$ cat src/rtl/stage_ex_pkg.sv
`default_nettype none
// +----------------------------------------------------------------------+
// | Package     : cpu_defs                                               |
// | Description : Shared definitions for the EX stage: word widths, ALU  |
// |               op codes, exception codes, the mul/div FSM state       |
// |               encoding and a small op-classification helper.        |
// | Revision    : 1.0 - initial release                                  |
// +----------------------------------------------------------------------+
package cpu_defs;

  localparam int WORD        = 32;
  localparam int WORD_ADDR_W = 30;

  // ALU operation codes carried on id_alu_op
  localparam logic [3:0] ALU_OP_THRU = 4'd0;
  localparam logic [3:0] ALU_OP_AND  = 4'd1;
  localparam logic [3:0] ALU_OP_OR   = 4'd2;
  localparam logic [3:0] ALU_OP_XOR  = 4'd3;
  localparam logic [3:0] ALU_OP_ADDS = 4'd4;
  localparam logic [3:0] ALU_OP_ADDU = 4'd5;
  localparam logic [3:0] ALU_OP_SUBS = 4'd6;
  localparam logic [3:0] ALU_OP_SUBU = 4'd7;
  localparam logic [3:0] ALU_OP_SHRL = 4'd8;
  localparam logic [3:0] ALU_OP_SHLL = 4'd9;
  localparam logic [3:0] ALU_OP_MULU = 4'd10;
  localparam logic [3:0] ALU_OP_DIVU = 4'd11;
  localparam logic [3:0] ALU_OP_REMU = 4'd12;

  // Exception codes
  localparam logic [2:0] EXP_NONE     = 3'd0;
  localparam logic [2:0] EXP_OVERFLOW = 3'd3;

  // Iterative mul/div controller states
  typedef enum logic [1:0] {
    MD_IDLE = 2'd0,
    MD_RUN  = 2'd1,
    MD_DONE = 2'd2
  } md_state_t;

  function automatic logic is_muldiv(input logic [3:0] op);
    return (op == ALU_OP_MULU) || (op == ALU_OP_DIVU) || (op == ALU_OP_REMU);
  endfunction

endpackage
`default_nettype wire

$ cat src/rtl/stage_ex_muldiv.sv
`default_nettype none
// +----------------------------------------------------------------------+
// | Module      : ex_muldiv                                              |
// | Description : 32-iteration unsigned multiplier (shift-add) and       |
// |               restoring divider shared by MULU/DIVU/REMU.            |
// | Ports       : clk, reset (sync, active-low)                          |
// |               start  - launch request (ignored unless idle)          |
// |               stall  - holds the finished result in DONE             |
// |               flush  - abandons any operation, back to idle          |
// |               op,a,b - operation and operands                        |
// |               busy   - operation in progress (incl. launch cycle)    |
// |               done   - result valid on result                        |
// | Revision    : 1.0 - initial release                                  |
// +----------------------------------------------------------------------+
module ex_muldiv
  import cpu_defs::*;
(
  input  logic            clk,
  input  logic            reset,
  input  logic            start,
  input  logic            stall,
  input  logic            flush,
  input  logic [3:0]      op,
  input  logic [WORD-1:0] a,
  input  logic [WORD-1:0] b,
  output logic            busy,
  output logic            done,
  output logic [WORD-1:0] result
);

  md_state_t       state, state_next;
  logic [4:0]      count;
  logic [3:0]      op_q;
  // MULU: acc = product, opa = multiplicand (shifts left), opb = multiplier (shifts right)
  // DIVU/REMU: acc = partial remainder, opa = divisor, opb = dividend in / quotient out
  logic [WORD-1:0] acc, opa, opb;
  logic [WORD:0]   shifted;
  logic            fits;
  logic            launch;

  assign launch  = (state == MD_IDLE) && start && !flush;
  assign shifted = {acc, opb[WORD-1]};
  assign fits    = shifted >= {1'b0, opa};

  always_ff @(posedge clk) begin
    if (!reset) begin
      state <= MD_IDLE;
    end else begin
      state <= state_next;
    end
  end

  always_comb begin
    state_next = state;
    busy       = 1'b0;
    done       = 1'b0;
    case (state)
      MD_IDLE: begin
        if (launch) begin
          state_next = MD_RUN;
          busy       = 1'b1;
        end
      end
      MD_RUN: begin
        busy = 1'b1;
        if (flush) begin
          state_next = MD_IDLE;
        end else if (count == 5'd31) begin
          state_next = MD_DONE;
        end
      end
      MD_DONE: begin
        done = 1'b1;
        if (flush || !stall) begin
          state_next = MD_IDLE;
        end
      end
      default: state_next = MD_IDLE;
    endcase
  end

  always_ff @(posedge clk) begin
    if (!reset) begin
      count <= '0;
      op_q  <= '0;
      acc   <= '0;
      opa   <= '0;
      opb   <= '0;
    end else if (launch) begin
      count <= '0;
      op_q  <= op;
      acc   <= '0;
      if (op == ALU_OP_MULU) begin
        opa <= a;
        opb <= b;
      end else begin
        opa <= b;
        opb <= a;
      end
    end else if ((state == MD_RUN) && !flush) begin
      count <= count + 5'd1;
      if (op_q == ALU_OP_MULU) begin
        if (opb[0]) begin
          acc <= acc + opa;
        end
        opa <= opa << 1;
        opb <= opb >> 1;
      end else begin
        // Divide-by-zero needs no special case: every trial subtract of 0
        // succeeds, giving an all-ones quotient and remainder = dividend.
        acc <= fits ? (shifted[WORD-1:0] - opa) : shifted[WORD-1:0];
        opb <= {opb[WORD-2:0], fits};
      end
    end
  end

  always_comb begin
    result = acc;
    if (op_q == ALU_OP_DIVU) begin
      result = opb;
    end
  end

endmodule
`default_nettype wire

$ cat src/rtl/stage_ex.sv
`default_nettype none
// +----------------------------------------------------------------------+
// | Module      : stage_ex                                               |
// | Description : Execute stage. Single-cycle ALU for ops 0-9, iterative |
// |               mul/div for ops 10-12, and the EX/MEM pipeline reg.    |
// | Ports       : clk, reset (sync, active-low), stall, flush            |
// |               busy     - mul/div in progress (fed back into stall)   |
// |               fwd_data - current-cycle result for forwarding to ID   |
// |               id_*     - ID/EX inputs; ex_* - registered EX/MEM outs |
// | Revision    : 1.0 - initial release                                  |
// +----------------------------------------------------------------------+
module stage_ex
  import cpu_defs::*;
(
  input  logic                   clk,
  input  logic                   reset,
  input  logic                   stall,
  input  logic                   flush,
  output logic                   busy,
  output logic [WORD-1:0]        fwd_data,
  input  logic [WORD_ADDR_W-1:0] id_pc,
  input  logic                   id_en,
  input  logic [3:0]             id_alu_op,
  input  logic [WORD-1:0]        id_alu_in_0,
  input  logic [WORD-1:0]        id_alu_in_1,
  input  logic                   id_br_flag,
  input  logic [1:0]             id_mem_op,
  input  logic [WORD-1:0]        id_mem_wr_data,
  input  logic [1:0]             id_ctrl_op,
  input  logic [5:0]             id_dst_addr,
  input  logic                   id_gpr_we_,
  input  logic [2:0]             id_exp_code,
  output logic [WORD_ADDR_W-1:0] ex_pc,
  output logic                   ex_en,
  output logic                   ex_br_flag,
  output logic [1:0]             ex_mem_op,
  output logic [WORD-1:0]        ex_mem_wr_data,
  output logic [1:0]             ex_ctrl_op,
  output logic [5:0]             ex_dst_addr,
  output logic                   ex_gpr_we_,
  output logic [2:0]             ex_exp_code,
  output logic [WORD-1:0]        ex_out
);

  logic            start;
  logic            md_busy;
  logic            md_done;
  logic [WORD-1:0] md_result;
  logic [WORD-1:0] alu_out;
  logic [WORD-1:0] sum;
  logic [WORD-1:0] diff;
  logic            ovf;

  // Gated by reset so busy cannot rise during a reset cycle.
  assign start = reset && id_en && is_muldiv(id_alu_op);

  ex_muldiv u_muldiv (
    .clk    (clk),
    .reset  (reset),
    .start  (start),
    .stall  (stall),
    .flush  (flush),
    .op     (id_alu_op),
    .a      (id_alu_in_0),
    .b      (id_alu_in_1),
    .busy   (md_busy),
    .done   (md_done),
    .result (md_result)
  );

  assign sum  = id_alu_in_0 + id_alu_in_1;
  assign diff = id_alu_in_0 - id_alu_in_1;

  always_comb begin
    alu_out = '0;
    ovf     = 1'b0;
    case (id_alu_op)
      ALU_OP_THRU: alu_out = id_alu_in_0;
      ALU_OP_AND:  alu_out = id_alu_in_0 & id_alu_in_1;
      ALU_OP_OR:   alu_out = id_alu_in_0 | id_alu_in_1;
      ALU_OP_XOR:  alu_out = id_alu_in_0 ^ id_alu_in_1;
      ALU_OP_ADDS: begin
        alu_out = sum;
        ovf     = (id_alu_in_0[WORD-1] == id_alu_in_1[WORD-1]) &&
                  (sum[WORD-1] != id_alu_in_0[WORD-1]);
      end
      ALU_OP_ADDU: alu_out = sum;
      ALU_OP_SUBS: begin
        // Subtraction adds the negated subtrahend, so the operand signs
        // "agree" when the raw signs differ.
        alu_out = diff;
        ovf     = (id_alu_in_0[WORD-1] != id_alu_in_1[WORD-1]) &&
                  (diff[WORD-1] != id_alu_in_0[WORD-1]);
      end
      ALU_OP_SUBU: alu_out = diff;
      ALU_OP_SHRL: alu_out = id_alu_in_0 >> id_alu_in_1[4:0];
      ALU_OP_SHLL: alu_out = id_alu_in_0 << id_alu_in_1[4:0];
      default:     alu_out = '0;
    endcase
  end

  assign busy     = md_busy;
  assign fwd_data = md_done ? md_result : alu_out;

  always_ff @(posedge clk) begin
    if (!reset) begin
      ex_pc          <= '0;
      ex_en          <= 1'b0;
      ex_br_flag     <= 1'b0;
      ex_mem_op      <= '0;
      ex_mem_wr_data <= '0;
      ex_ctrl_op     <= '0;
      ex_dst_addr    <= '0;
      ex_gpr_we_     <= 1'b1;
      ex_exp_code    <= EXP_NONE;
      ex_out         <= '0;
    end else if (!stall && !md_busy) begin
      if (flush) begin
        ex_pc          <= '0;
        ex_en          <= 1'b0;
        ex_br_flag     <= 1'b0;
        ex_mem_op      <= '0;
        ex_mem_wr_data <= '0;
        ex_ctrl_op     <= '0;
        ex_dst_addr    <= '0;
        ex_gpr_we_     <= 1'b1;
        ex_exp_code    <= EXP_NONE;
        ex_out         <= '0;
      end else begin
        ex_pc          <= id_pc;
        ex_en          <= id_en;
        ex_br_flag     <= id_br_flag;
        ex_mem_op      <= id_mem_op;
        ex_mem_wr_data <= id_mem_wr_data;
        ex_ctrl_op     <= id_ctrl_op;
        ex_dst_addr    <= id_dst_addr;
        ex_gpr_we_     <= (ovf && id_en) ? 1'b1 : id_gpr_we_;
        ex_exp_code    <= (ovf && id_en) ? EXP_OVERFLOW : id_exp_code;
        ex_out         <= fwd_data;
      end
    end
  end

endmodule
`default_nettype wire

$ cat config.mk
export PLATFORM = ihp-sg13g2
export DESIGN_NAME = stage_ex
export DESIGN_NICKNAME = d
export VERILOG_FILES = /design/src/rtl/stage_ex_pkg.sv /design/src/rtl/stage_ex_muldiv.sv /design/src/rtl/stage_ex.sv
export SDC_FILE = /design/constraint.sdc
export NUM_CORES = 1
export LEC_CHECK = 0
export CORE_AREA = 18 18 388 391
export DETAILED_ROUTE_END_ITERATION = 16
export DIE_AREA = 0 0 406 409
export DONT_BUFFER_PORTS = 1
export REMOVE_ABC_BUFFERS = 1
export SETUP_SLACK_MARGIN = 0.02
export SLEW_MARGIN = 20
export SYNTH_ARGS = -nofsm -noshare
export SYNTH_HDL_FRONTEND = slang
export SYNTH_SLANG_ARGS = --single-unit
$ cat constraint.sdc
create_clock -name clk -period 3.8 [get_ports clk]
set_input_delay 0.38 -clock clk [delete_from_list [all_inputs] [get_ports clk]]
set_output_delay 0.38 -clock clk [all_outputs]
set_load 0.03 [all_outputs]
; ---- After elaboration in Yosys (flattened, before gate mapping)
; Index checks and enable logic that the tools add are counted.
; Widths: inputs -> output; s select.
[word_totals]
wordCells = 113
out_inout_bits = 143
inputBits = 150
ff_bits = 217
[op_classes]
n_lt_le_gt_ge = 1
mux = 35
addsub = 5
reduce_logical = 25
n_shift = 2
bitwise = 4
eq_ne = 25
[ops]
columns = op, count
row1 = $mux 32, 15
row2 = $pmux 32 s8, 1
row3 = $add 32x32->32, 2
row4 = $sub 32x32->32, 2
row5 = $ge 33x32->1, 1
row6 = $and 32x32->32, 1
row7 = $or 32x32->32, 1
row8 = $shl 32x5->32, 1
row9 = $shr 32x5->32, 1
row10 = $xor 32x32->32, 1
row11 = $mux 30, 1
row12 = $eq 4x4->1 const B, 7
row13 = $eq 4x3->1 const B, 4
row14 = $mux 2, 6
row15 = $logic_and 1x1->1, 9
row16 = $eq 4x2->1 const B, 2
row17 = $mux 1, 6
row18 = $mux 3, 2
row19 = $mux 6, 1
row20 = $ne 2x1->1 const B, 3
row21 = $pmux 2 s3, 1
row22 = $reduce_or 2->1, 3
row23 = $add 5x1->5 const B, 1
row24 = $eq 5x5->1 const B, 1
row25 = other kinds (15), 24

; ---- Longest topological paths before layout
; Gate-level depths: netlist (run 1).
[depth]
ltp_word = 10
ltp_mapped = 22
depth_no_buf = 17

; ---- Cells and area by module
; Synthesis (run 1) repeated with hierarchy kept, for this count alone.
[unflattened]
hier_cells = 3616
area_unflattened_um2 = 43447.3
[modules_own_cells]
columns = mod, area_each_um2, instances, cells_per_inst
row1 = stage_ex, 24612.8, 1, 2069
row2 = ex_muldiv, 18834.6, 1, 1547

; ---- Least setup slack after synthesis (run 1)
; Ideal clock, no wire load.
[synth_timing]
path_type = input to output
from = in id_alu_in_1[12]
to = out fwd_data[29]
path_buffers = 4
arrival_time_ps = 2644
path_slack_ps = 776
t_required_ps = 3420
path_stages = 21
path_cell_list = buf_4 and2_1 buf_1 nor3_1 a221oi_1 a22oi_1 a22oi_1 nand4_1 buf_8 nand4_1 and4_2 buf_8 a22oi_1 nor3_1 nor3_2 o21ai_1 mux2_1 xor2_1 a221oi_1 a21o_1 inv_1
[synth_between]
elab_chain_cells = 3
[synth_lines]
columns = element, line
row1 = start: declaration, stage_ex.sv:25  ; input logic [WORD-1:0] id_alu_in_1,
row2 = $add 32x32->32 or $sub 32x32->32 (tied branches), "stage_ex.sv:71, stage_ex.sv:72"
row3 = $pmux 32 s8 *, stage_ex.sv:77  ; case (id_alu_op)
row4 = $mux 32 *, stage_ex.sv:103  ; assign fwd_data = md_done ? md_result : alu_out;
row5 = end: declaration, stage_ex.sv:20  ; output logic [WORD-1:0] fwd_data,
; Every way passes the cells marked *; elsewhere a longest branch is shown, timed or not.

; ---- Worst setup path in the final report (run 1)
[layout_timing]
from = in id_alu_in_0[5]
to = out fwd_data[27]
[layout_between]
elab_chain_cells = 3
[layout_lines]
columns = element, line
row1 = start: declaration, stage_ex.sv:24  ; input logic [WORD-1:0] id_alu_in_0,
row2 = "$add 32x32->32, or another cell as far along", stage_ex.sv:71  ; assign sum = id_alu_in_0 + id_alu_in_1;
row3 = $pmux 32 s8 *, stage_ex.sv:77
row4 = $mux 32 *, stage_ex.sv:103
; Marked as above.

==> run_results.csv, run 1 <==
group,metric,value,unit
grt,grt_pass1_wl,176,mm
die,dieHeight,409,µm
die,io_pins,293,
pwr,p_comb_frac,0.151,
die,start_util,0.297,
layout,nets,3707,
logic_synthesis,synth.avg_cell_area,11.8,µm²
timing,worst_pin_slew,0.771,ns
detailed_routing,drt-total-wl,122,mm
worst_setup_path,path_max_fanout,13,
logic_synthesis,synthesis.area,0.0407,mm²
pwr,p_int,4.79,mW
run_status,outcome,"complete, no violations",
pwr,power.switching,1.46,mW
grt,overflow,0,
pwr,pwr_density_cell,147,mW/mm²
logic_synthesis,synth_seq_area_share,0.261,
layout,final_common_cell,"nor2_1",
timing,rsz0062_at_grt,"false",
detailed_routing,wl_per_cell,34.3,µm
logic_synthesis,synthTopCellsByArea,"dfrbpq_1, a21oi_1, nor2_1, nand2_1, o21ai_1",
timing,skew,0.0244,ns
detailed_routing,ant_nets,0,
logic_synthesis,ys_ff_latch,217,
clocking,cts_tree,"done",
die,tap_cells,0,
die,dieWidth,406,µm
worst_setup_path,start_kind,"primary input",
layout,layout_common_cells,"nor2_1, a21oi_1, nand2_1",
pwr,power.clock.fraction,0.333,
grt,grt_pass1_vias,22900,
clocking,cts_inserted_buffers,33,
worst_setup_path,worst_path_most_repeated_cell,"a221oi_1",
logic_synthesis,synth_cell_types,37,
timing,finalSetupViolations,0,
clocking,clk_latency,0.28,ns
worst_setup_path,crit_buf_inv,1,
logic_synthesis,yosysWarnings,1,
worst_setup_path,slowest_stage,"a221oi_1",
worst_setup_path,ff2ff_setup_slack,0.35,ns
flow_run,drv_cap,0,
placement,place.gp.congestion,0.631,
timing,fmax,284,MHz
timing,maxSlewHeadroom,0.693,
clocking,cts.sinks,217,
detailed_routing,metal3_length,62.1,mm
pwr,leakage,6010,nW
worst_setup_path,cp_cell_sequence,"xor2_1 -> or4_1 -> or3_1 -> a221oi_1 -> or4_1 -> nand3_1 -> a21oi_2 -> a221oi_1 -> nor3_2 -> a21oi_2 -> nor3_1 -> a21oi_1 -> xor2_1 -> a221oi_1 -> a21oi_1 -> buf_1",
worst_setup_path,crit_type,"in2out",
grt,grt_max_degree,95,
clocking,cts.path.max_buffers,3,
detailed_routing,drc_errors,0,
pwr,swShare,0.233,
min_path,hold_path.class,"in2reg",
detailed_routing,vias,24300,
worst_setup_path,crit_path_max_incr_delay,0.34,ns
pwr,seqPwrFrac,0.516,
logic_synthesis,yosysTopAreaCellShare,0.261,
worst_setup_path,cp.required,3.42,ns
logic_synthesis,synth-main-ff-cell,"dfrbpq_1",
placement,place_inst,3520,
detailed_routing,dr_wl_metal4,8.02,mm
timing,hold_viol_final,0,
placement,port_buffers,0,
timing,post-route-period-util,0.928,
layout,finish.utilization,0.310,
detailed_routing,wl_metal2,51.4,mm
layout,drive_gt1_frac,0.0152,
logic_synthesis,synth_cells,3443,
worst_setup_path,critPathCaptureType,"output pin",
grt,grt_usage,0.0921,
die,dieArea,0.166,mm²
placement,dp_hpwl,99.2,mm
worst_setup_path,crit_family,"compound AO/OA/AOI/OAI gates",
clocking,h-tree-depth,2,
logic_synthesis,synth.largest_area_cell,"dfrbpq_1",
timing,drv_fanout,0,
layout,synthToLayoutAreaGrowth,4.32,%
worst_setup_path,critPathArrivalTime,3.15,ns
clocking,clk_pin_slew,0.03,ns
timing,slew_violations,0,
detailed_routing,firstDrtPassIters,5,
die,rows,98,
layout,n_antenna_cell,0,
clocking,cts_root_buf,"buf_16",
detailed_routing,viasPerCell,6.83,
clocking,hold_buffers,0,
detailed_routing,dr.first_iter.drc_count,1971,
layout,final_cells,3557,
grt,antenna_found_initial,0,
die,coreArea,0.137,mm²
pwr,ir_drop,0.0113,V
timing,fin_crit,3.53,ns
routing by layer:
| layer | vias to the layer above | track usage | share of wire |
|---|---|---|---|
| Metal4 | 52 | 0.00449 | 0.066 |
| Metal1 | 11900 | - | - |
| Metal5 | - | 0.000428 | 0.0043 |
| Metal3 | 1096 | 0.169 | 0.51 |
| Metal2 | 11300 | 0.197 | 0.42 |
logic make-up (layout without fill, tap and decap cells):
kind of cell	Yosys count	in the layout	synth area share
compound gates	1013	1013	0.244
xor+xnor	156	156	0.0556
buf+inv	525	423	0.0986
flops	217	217	0.261
mux	116	116	0.0522
other cells	1	217	0.000178
simple gates	1415	1415	0.288
Yosys cell counts, drive strengths merged, types with 7 or more instances:
library cell / n
a21o: 45
a21oi: 487
a221oi: 69
a22oi: 116
and2: 77
and3: 11
and4: 7
buf: 412
dfrbpq: 217
inv: 113
mux2: 115
nand2: 416
nand2b: 63
nand3: 78
nand3b: 78
nand4: 22
nor2: 489
nor2b: 44
nor3: 68
nor4: 28
o21ai: 296
or2: 23
xnor2: 93
xor2: 63
final cells by class:
type	count	area, µm²
clock buffer	34	1540
clock inverter	1	5.44
fill	9418	94400
inverter	113	621
multi-input combinational	2700	26100
sequential	217	10600
tie	217	1570
timing repair buffer	275	2030
power groups by stage:
stage / logic [mW] / registers [mW] / clock network [mW]
after detailed placement: 0.917 / 3.25 / 0
after global placement: 0.915 / 3.25 / 0
final: 0.943 / 3.22 / 2.09
after global routing: 1.02 / 3.23 / 2.20
after floorplan: 0.655 / 3.23 / 0
after CTS: 0.922 / 3.23 / 2.10
path summary, 6_finish.rpt:
| check | cells after the start | end | start |
|---|---|---|---|
| worst max register to register | 18 | u_muldiv.acc[6] | u_muldiv.opa[4] |
| worst min register to register | 2 | u_muldiv.op_q[1] | u_muldiv.op_q[1] |
| worst min-delay path | 2 | u_muldiv.opb[0] | reset |
| worst max-delay path | 16 | fwd_data[27] | id_alu_in_0[5] |
registers in the layout, indices dropped and copies added (netlist names), 3 cells and up:
name	count
u_muldiv.op_q	4
ex_pc	30
ex_out	32
u_muldiv.opb	32
u_muldiv.acc	32
u_muldiv.opa	32
ex_dst_addr	6
u_muldiv.count	5
ex_mem_wr_data	32
ex_exp_code	3
through the flow:
stage	hold slack, ns	TNS, ns	cell area [µm²]	power [mW]	setup slack (ns)
floorplan	0.275	-105.99	38900	3.89	-1.08
global placement	0.292	0	40900	4.17	0.303
detailed placement	0.296	0	40900	4.17	0.255
CTS	0.145	0	42400	6.25	0.248
global route	0.144	0	42500	6.45	0.0127
finish	0.199	0	42500	6.25	0.274
timing repair:
action / 4_1_cts / 5_1_grt
setup endpoints to repair: 0 / 1
setup buffers: 0 / 2
hold endpoints to repair: 0 / 0
resized for setup: 0 / 0
(Power assumes the default switching activity.)
==> inputs of run 2 (changes only) <==
- CELL_PAD_IN_SITES_DETAIL_PLACEMENT: not set -> 2
- CELL_PAD_IN_SITES_GLOBAL_PLACEMENT: not set -> 2
- PLACE_DENSITY_LB_ADDON: not set -> 0.1
==> run 2 against run 1 <==
Non-clock buffer count rose by 11. Total power up 0.39%. Register-to-register slack better by 0.13 ns. Largest cell class unchanged.
==> run_results.csv, run 2 (synthesized netlist as in run 1, its figures left out) <==
group,metric,value,unit
timing,skew,0.0143,ns
timing,rsz0062_at_grt,"true",
timing,finalSetupViolations,0,
die,dieHeight,409,µm
worst_setup_path,crit_path_max_incr_delay,0.29,ns
die,rows,98,
timing,setup_tns,0,ns
clocking,cts_tree,"done",
worst_setup_path,startpoint,"id_alu_in_1[0]",
die,coreArea,0.137,mm²
layout,final_common_cell,"nor2_1",
clocking,clk_pin_slew,0.03,ns
pwr,pwr_density_cell,147,mW/mm²
timing,slew_violations,0,
timing,post-route-period-util,0.950,
worst_setup_path,r2r-end,"u_muldiv.acc[10]",
worst_setup_path,critPathArrivalTime,3.23,ns
detailed_routing,drt-total-wl,146,mm
timing,hold_viol_final,0,
layout,drive_gt1_frac,0.0168,
die,start_util,0.297,
detailed_routing,vias,24000,
worst_setup_path,ff2ff_setup_slack,0.48,ns
clocking,cts.path.max_buffers,3,
grt,overflow,0,
grt,grt_max_degree,95,
pwr,ir_drop,0.00817,V
detailed_routing,wl_per_cell,40.8,µm
pwr,finalPower,6.28,mW
placement,place.gp.congestion,0.533,
layout,layout_common_cells,"nor2_1, a21oi_1, nand2_1",
die,dieArea,0.166,mm²
worst_setup_path,crit_end,"fwd_data[29]",
layout,synthToLayoutAreaGrowth,4.59,%
worst_setup_path,r2r_cells,22,
clocking,cts_root_buf,"buf_16",
timing,worst_pin_slew,1.11,ns
die,tap_cells,0,
layout,final_cell_area,0.0426,mm²
timing,fin_crit,3.61,ns
timing,drv_fanout,0,
clocking,clk_latency,0.28,ns
worst_setup_path,worstReg2RegStart,"u_muldiv.opa[4]",
clocking,cts.sinks,217,
die,dieWidth,406,µm
pwr,leakage,5900,nW
worst_setup_path,worst_path_most_repeated_cell,"nand4_1",
worst_setup_path,cp.required,3.42,ns
detailed_routing,firstDrtPassIters,4,
grt,antenna_found_initial,1,
grt,grt_pass1_wl,211,mm
placement,port_buffers,0,
layout,n_antenna_cell,0,
worst_setup_path,cp_cell_sequence,"a21o_1 -> a221oi_1 -> o21ai_1 -> nand3_1 -> nand4_1 -> buf_2 -> nand4_1 -> buf_2 -> nand4_1 -> and4_2 -> a22oi_1 -> nor3_1 -> nor3_2 -> o21ai_1 -> mux2_1 -> xor2_1 -> a221oi_1 -> a21o_1 -> inv_1",
worst_setup_path,slowest_stage,"nand3_1",
timing,fmax,277,MHz
min_path,hold_path.class,"in2reg",
grt,grt_pass1_vias,25800,
flow_run,drv_cap,0,
detailed_routing,drc_errors,0,
clocking,h-tree-depth,2,
detailed_routing,viasPerCell,6.72,
clocking,cts_inserted_buffers,33,
run_status,outcome,"complete, no violations",
worst_setup_path,critPathCaptureType,"output pin",
die,io_pins,293,
timing,maxSlewHeadroom,0.558,
layout,nets,3718,
placement,dp_hpwl,119,mm
layout,finish.utilization,0.311,
worst_setup_path,crit_type,"in2out",
worst_setup_path,start_kind,"primary input",
grt,grt_usage,0.111,
worst_setup_path,path_max_fanout,45,
detailed_routing,ant_nets,0,
placement,placedInstanceArea,0.0409,mm²
detailed_routing,dr.first_iter.drc_count,1365,
-- run 2: cell count changes in the layout (fill, tap and decap cells not counted), moves of 2 or more --
cell / delta
buf_1: +8
buf_8: +2
nor4_1: -2
nor4_2: +2
-- run 2: worst min-delay path by stage --
| stage | from | end | cells past startpoint |
|---|---|---|---|
| 2_1_floorplan | u_muldiv.op_q[2] | u_muldiv.op_q[2] | 2 |
| 3_3_place_gp | u_muldiv.op_q[1] | u_muldiv.op_q[1] | 2 |
| 3_5_place_dp | u_muldiv.op_q[2] | u_muldiv.op_q[2] | 2 |
| 4_1_cts | id_mem_wr_data[10] | ex_mem_wr_data[10] | 2 |
| 5_1_grt | id_mem_wr_data[5] | ex_mem_wr_data[5] | 2 |
| 6_report | reset | u_muldiv.op_q[3] | 2 |
-- run 2: cell type report --
type / instances / area, µm²
clock buffer: 33 / 1500
multi-input combinational: 2700 / 26100
clock inverter: 3 / 23.6
sequential: 217 / 10600
inverter: 113 / 621
tie: 217 / 1570
fill: 10200 / 94300
timing repair buffer: 286 / 2150
-- run 2: worst max-delay path: cells and delay by family --
| family | cells | cell delay [ns] |
|---|---|---|
| XOR/XNOR | 1 | 0.14 |
| AND/OR/NAND/NOR | 7 | 1.12 |
| AO/OA/AOI/OAI | 7 | 1.05 |
| multiplexers | 1 | 0.14 |
| buffers and inverters | 3 | 0.40 |
-- run 2: stage by stage --
stage	std cells	hold slack [ns]	setup WS (ns)
6_report	3569	0.207	0.191
5_1_grt	3569	0.168	-0.0841
4_1_cts	3558	0.160	0.0891
3_5_place_dp	3522	0.301	0.102
3_3_place_gp	3522	0.289	0.242
2_1_floorplan	3247	0.275	-1.08
-- run 2: report_power, final --
| part | internal, mW | switching [mW] |
|---|---|---|
| Combinational | 0.338 | 0.654 |
| Sequential | 3.15 | 0.0654 |
| Clock | 1.27 | 0.790 |
| Total | 4.76 | 1.51 |
-- run 2: per-layer routing --
layer,routed length [µm],GRT usage,up-vias
Metal1,-,-,11900
Metal2,75400,0.265,11700
Metal3,67600,0.186,336
Metal4,2680,0.00117,4
Metal5,74,0.000224,-
-- run 2: what timing repair did --
item	4_1_cts	5_1_grt
setup buffers	0	11
hold buffers	0	0
setup endpoints to repair	0	31
hold endpoints to repair	0	0
gates resized for setup	0	2
==> inputs of run 3 (changes only) <==
- RECOVER_POWER: not set -> 50
==> run 3 against run 2 <==
Cell count is the same. Clock skew is essentially flat. Fmax is essentially flat. Sequential cell count is the same. Via count is essentially flat. Sequential power is essentially flat. Register-to-register slack is essentially flat. Largest power group unchanged. Total power is essentially flat. Clock power is essentially flat. Hold slack is essentially flat. Global-route usage is the same. Highest routed layer unchanged.
==> run_results.csv, run 3 (synthesized netlist as in run 1, its figures left out) <==
group,metric,value,unit
run_status,outcome,"complete, no violations",
pwr,leakage,5900,nW
timing,maxSlewHeadroom,0.558,
die,start_util,0.297,
worst_setup_path,worstReg2RegStart,"u_muldiv.opa[4]",
timing,rsz0062_at_grt,"true",
timing,hold_viol_final,0,
timing,whs,0.207,ns
timing,drv_fanout,0,
layout,drive_gt1_frac,0.0157,
worst_setup_path,start_kind,"primary input",
die,dieArea,0.166,mm²
die,rows,98,
die,dieWidth,406,µm
worst_setup_path,crit_type,"in2out",
timing,post-route-period-util,0.950,
timing,worst_pin_slew,1.11,ns
clocking,cts_tree,"done",
min_path,hold_path.class,"in2reg",
worst_setup_path,cp.required,3.42,ns
layout,multi_input_area,0.0261,mm²
worst_setup_path,r2r_cells,22,
timing,finalSetupViolations,0,
worst_setup_path,critPathCaptureType,"output pin",
pwr,p_int,4.76,mW
detailed_routing,vias,24000,
layout,n_antenna_cell,0,
detailed_routing,dr.first_iter.drc_count,1366,
layout,fill_cells,10200,
clocking,clk_pin_slew,0.03,ns
grt,grt_max_degree,95,
layout,final_common_cell,"nor2_1",
timing,fin_crit,3.61,ns
detailed_routing,viasPerCell,6.72,
min_path,hold_depth,2,
worst_setup_path,r2r-end,"u_muldiv.acc[10]",
pwr,power.clock.fraction,0.329,
grt,grt_pass1_wl,211,mm
pwr,power.switching,1.51,mW
detailed_routing,metal3_length,67.6,mm
detailed_routing,ant_nets,0,
pwr,p_comb_frac,0.158,
clocking,cts.sinks,217,
layout,nets,3718,
detailed_routing,firstDrtPassIters,4,
grt,overflow,0,
worst_setup_path,critPathArrivalTime,3.23,ns
worst_setup_path,path_max_fanout,45,
min_path,min_from,"reset",
clocking,cts_root_buf,"buf_16",
pwr,finalPower,6.27,mW
die,dieHeight,409,µm
clocking,clk_latency,0.28,ns
clocking,cts_inserted_buffers,33,
clocking,hold_buffers,0,
grt,grt_usage,0.111,
pwr,pwr_density_cell,148,mW/mm²
detailed_routing,wl_per_cell,40.8,µm
pwr,ir_drop,0.00817,V
timing,slew_violations,0,
timing,fmax,277,MHz
layout,regArea,0.0106,mm²
pwr,swShare,0.241,
clocking,h-tree-depth,2,
min_path,holdPathEnd,"u_muldiv.op_q[3]",
layout,layout_common_cells,"nor2_1, a21oi_1, nand2_1",
layout,synthToLayoutAreaGrowth,4.50,%
grt,antenna_found_initial,1,
detailed_routing,wl_metal2,75.4,mm
flow_run,drv_cap,0,
detailed_routing,dr_wl_metal4,2.71,mm
timing,skew,0.0142,ns
placement,port_buffers,0,
die,coreArea,0.137,mm²
grt,grt_pass1_vias,25800,
detailed_routing,drt-total-wl,146,mm
die,io_pins,293,
timing,setup_tns,0,ns
detailed_routing,drc_errors,0,
placement,place.gp.congestion,0.533,
placement,dp_hpwl,119,mm
die,tap_cells,0,
clocking,cts.path.max_buffers,3,
pwr,seqPwrFrac,0.513,
worst_setup_path,ff2ff_setup_slack,0.47,ns
run 3: timing repair:
item                                    4_1_cts  5_1_grt
setup buffers                                 0       11
endpoints found under the setup margin        0       31
resized for setup                             0        2
endpoints found under the hold margin         0        0
run 3: cell type report:
type / count / share of cell area
Inverter: 113 / 0.0146
Multi-Input combinational cell: 2700 / 0.613
Timing Repair Buffer: 286 / 0.0496
Sequential cell: 217 / 0.250
Clock buffer: 33 / 0.0352
Clock inverter: 3 / 0.000554
Tie cell: 217 / 0.0370
run 3: power by group through the flow:
stage / Clock [mW] / Sequential (mW) / Combinational (mW)
2_1_floorplan: 0 / 3.23 / 0.655
6_report: 2.06 / 3.22 / 0.990
5_1_grt: 2.17 / 3.22 / 1.08
3_3_place_gp: 0 / 3.25 / 0.956
4_1_cts: 2.09 / 3.22 / 0.977
3_5_place_dp: 0 / 3.25 / 0.972
run 3: worst max path at each step:
stage / from / endpoint / slack (ns) / cells past startpoint
after CTS: id_alu_in_1[0] / fwd_data[29] / 0.09 / 17
after global placement: id_alu_in_1[0] / fwd_data[29] / 0.24 / 17
final: id_alu_in_1[0] / fwd_data[29] / 0.19 / 19
after global routing: id_alu_in_1[0] / fwd_data[29] / -0.08 / 19
after floorplan: id_alu_op[1] / ex_out[0] / -1.08 / 9
after detailed placement: id_alu_in_1[0] / fwd_data[29] / 0.10 / 17
run 3: routing by layer:
metal | GRT usage | vias to the layer above | part of all wire
Metal5 | 0.000224 | - | 0.00051
Metal4 | 0.00117 | 4 | 0.019
Metal3 | 0.186 | 337 | 0.46
Metal2 | 0.265 | 11700 | 0.52
Metal1 | - | 11900 | -
run 3: critical path, stage by stage:
cell	delay (ns)
a21o_1	0.12
a221oi_1	0.13
o21ai_1	0.24
nand3_1	0.29
nand4_1	0.09
buf_2	0.12
nand4_1	0.14
buf_2	0.14
nand4_1	0.05
and4_2	0.25
a22oi_1	0.14
nor3_1	0.21
nor3_2	0.09
o21ai_1	0.16
mux2_1	0.14
xor2_1	0.14
a221oi_1	0.10
a21o_1	0.16
inv_1	0.14
run 3: per-stage QoR:
stage	setup WS, ns	utilization	std cells	area, µm²
5_1_grt	-0.0841	0.311	3569	42500
3_5_place_dp	0.102	0.299	3522	40900
6_report	0.191	0.311	3569	42500
2_1_floorplan	-1.08	-	3247	38900
4_1_cts	0.0891	0.310	3558	42400
3_3_place_gp	0.242	0.299	3522	40900
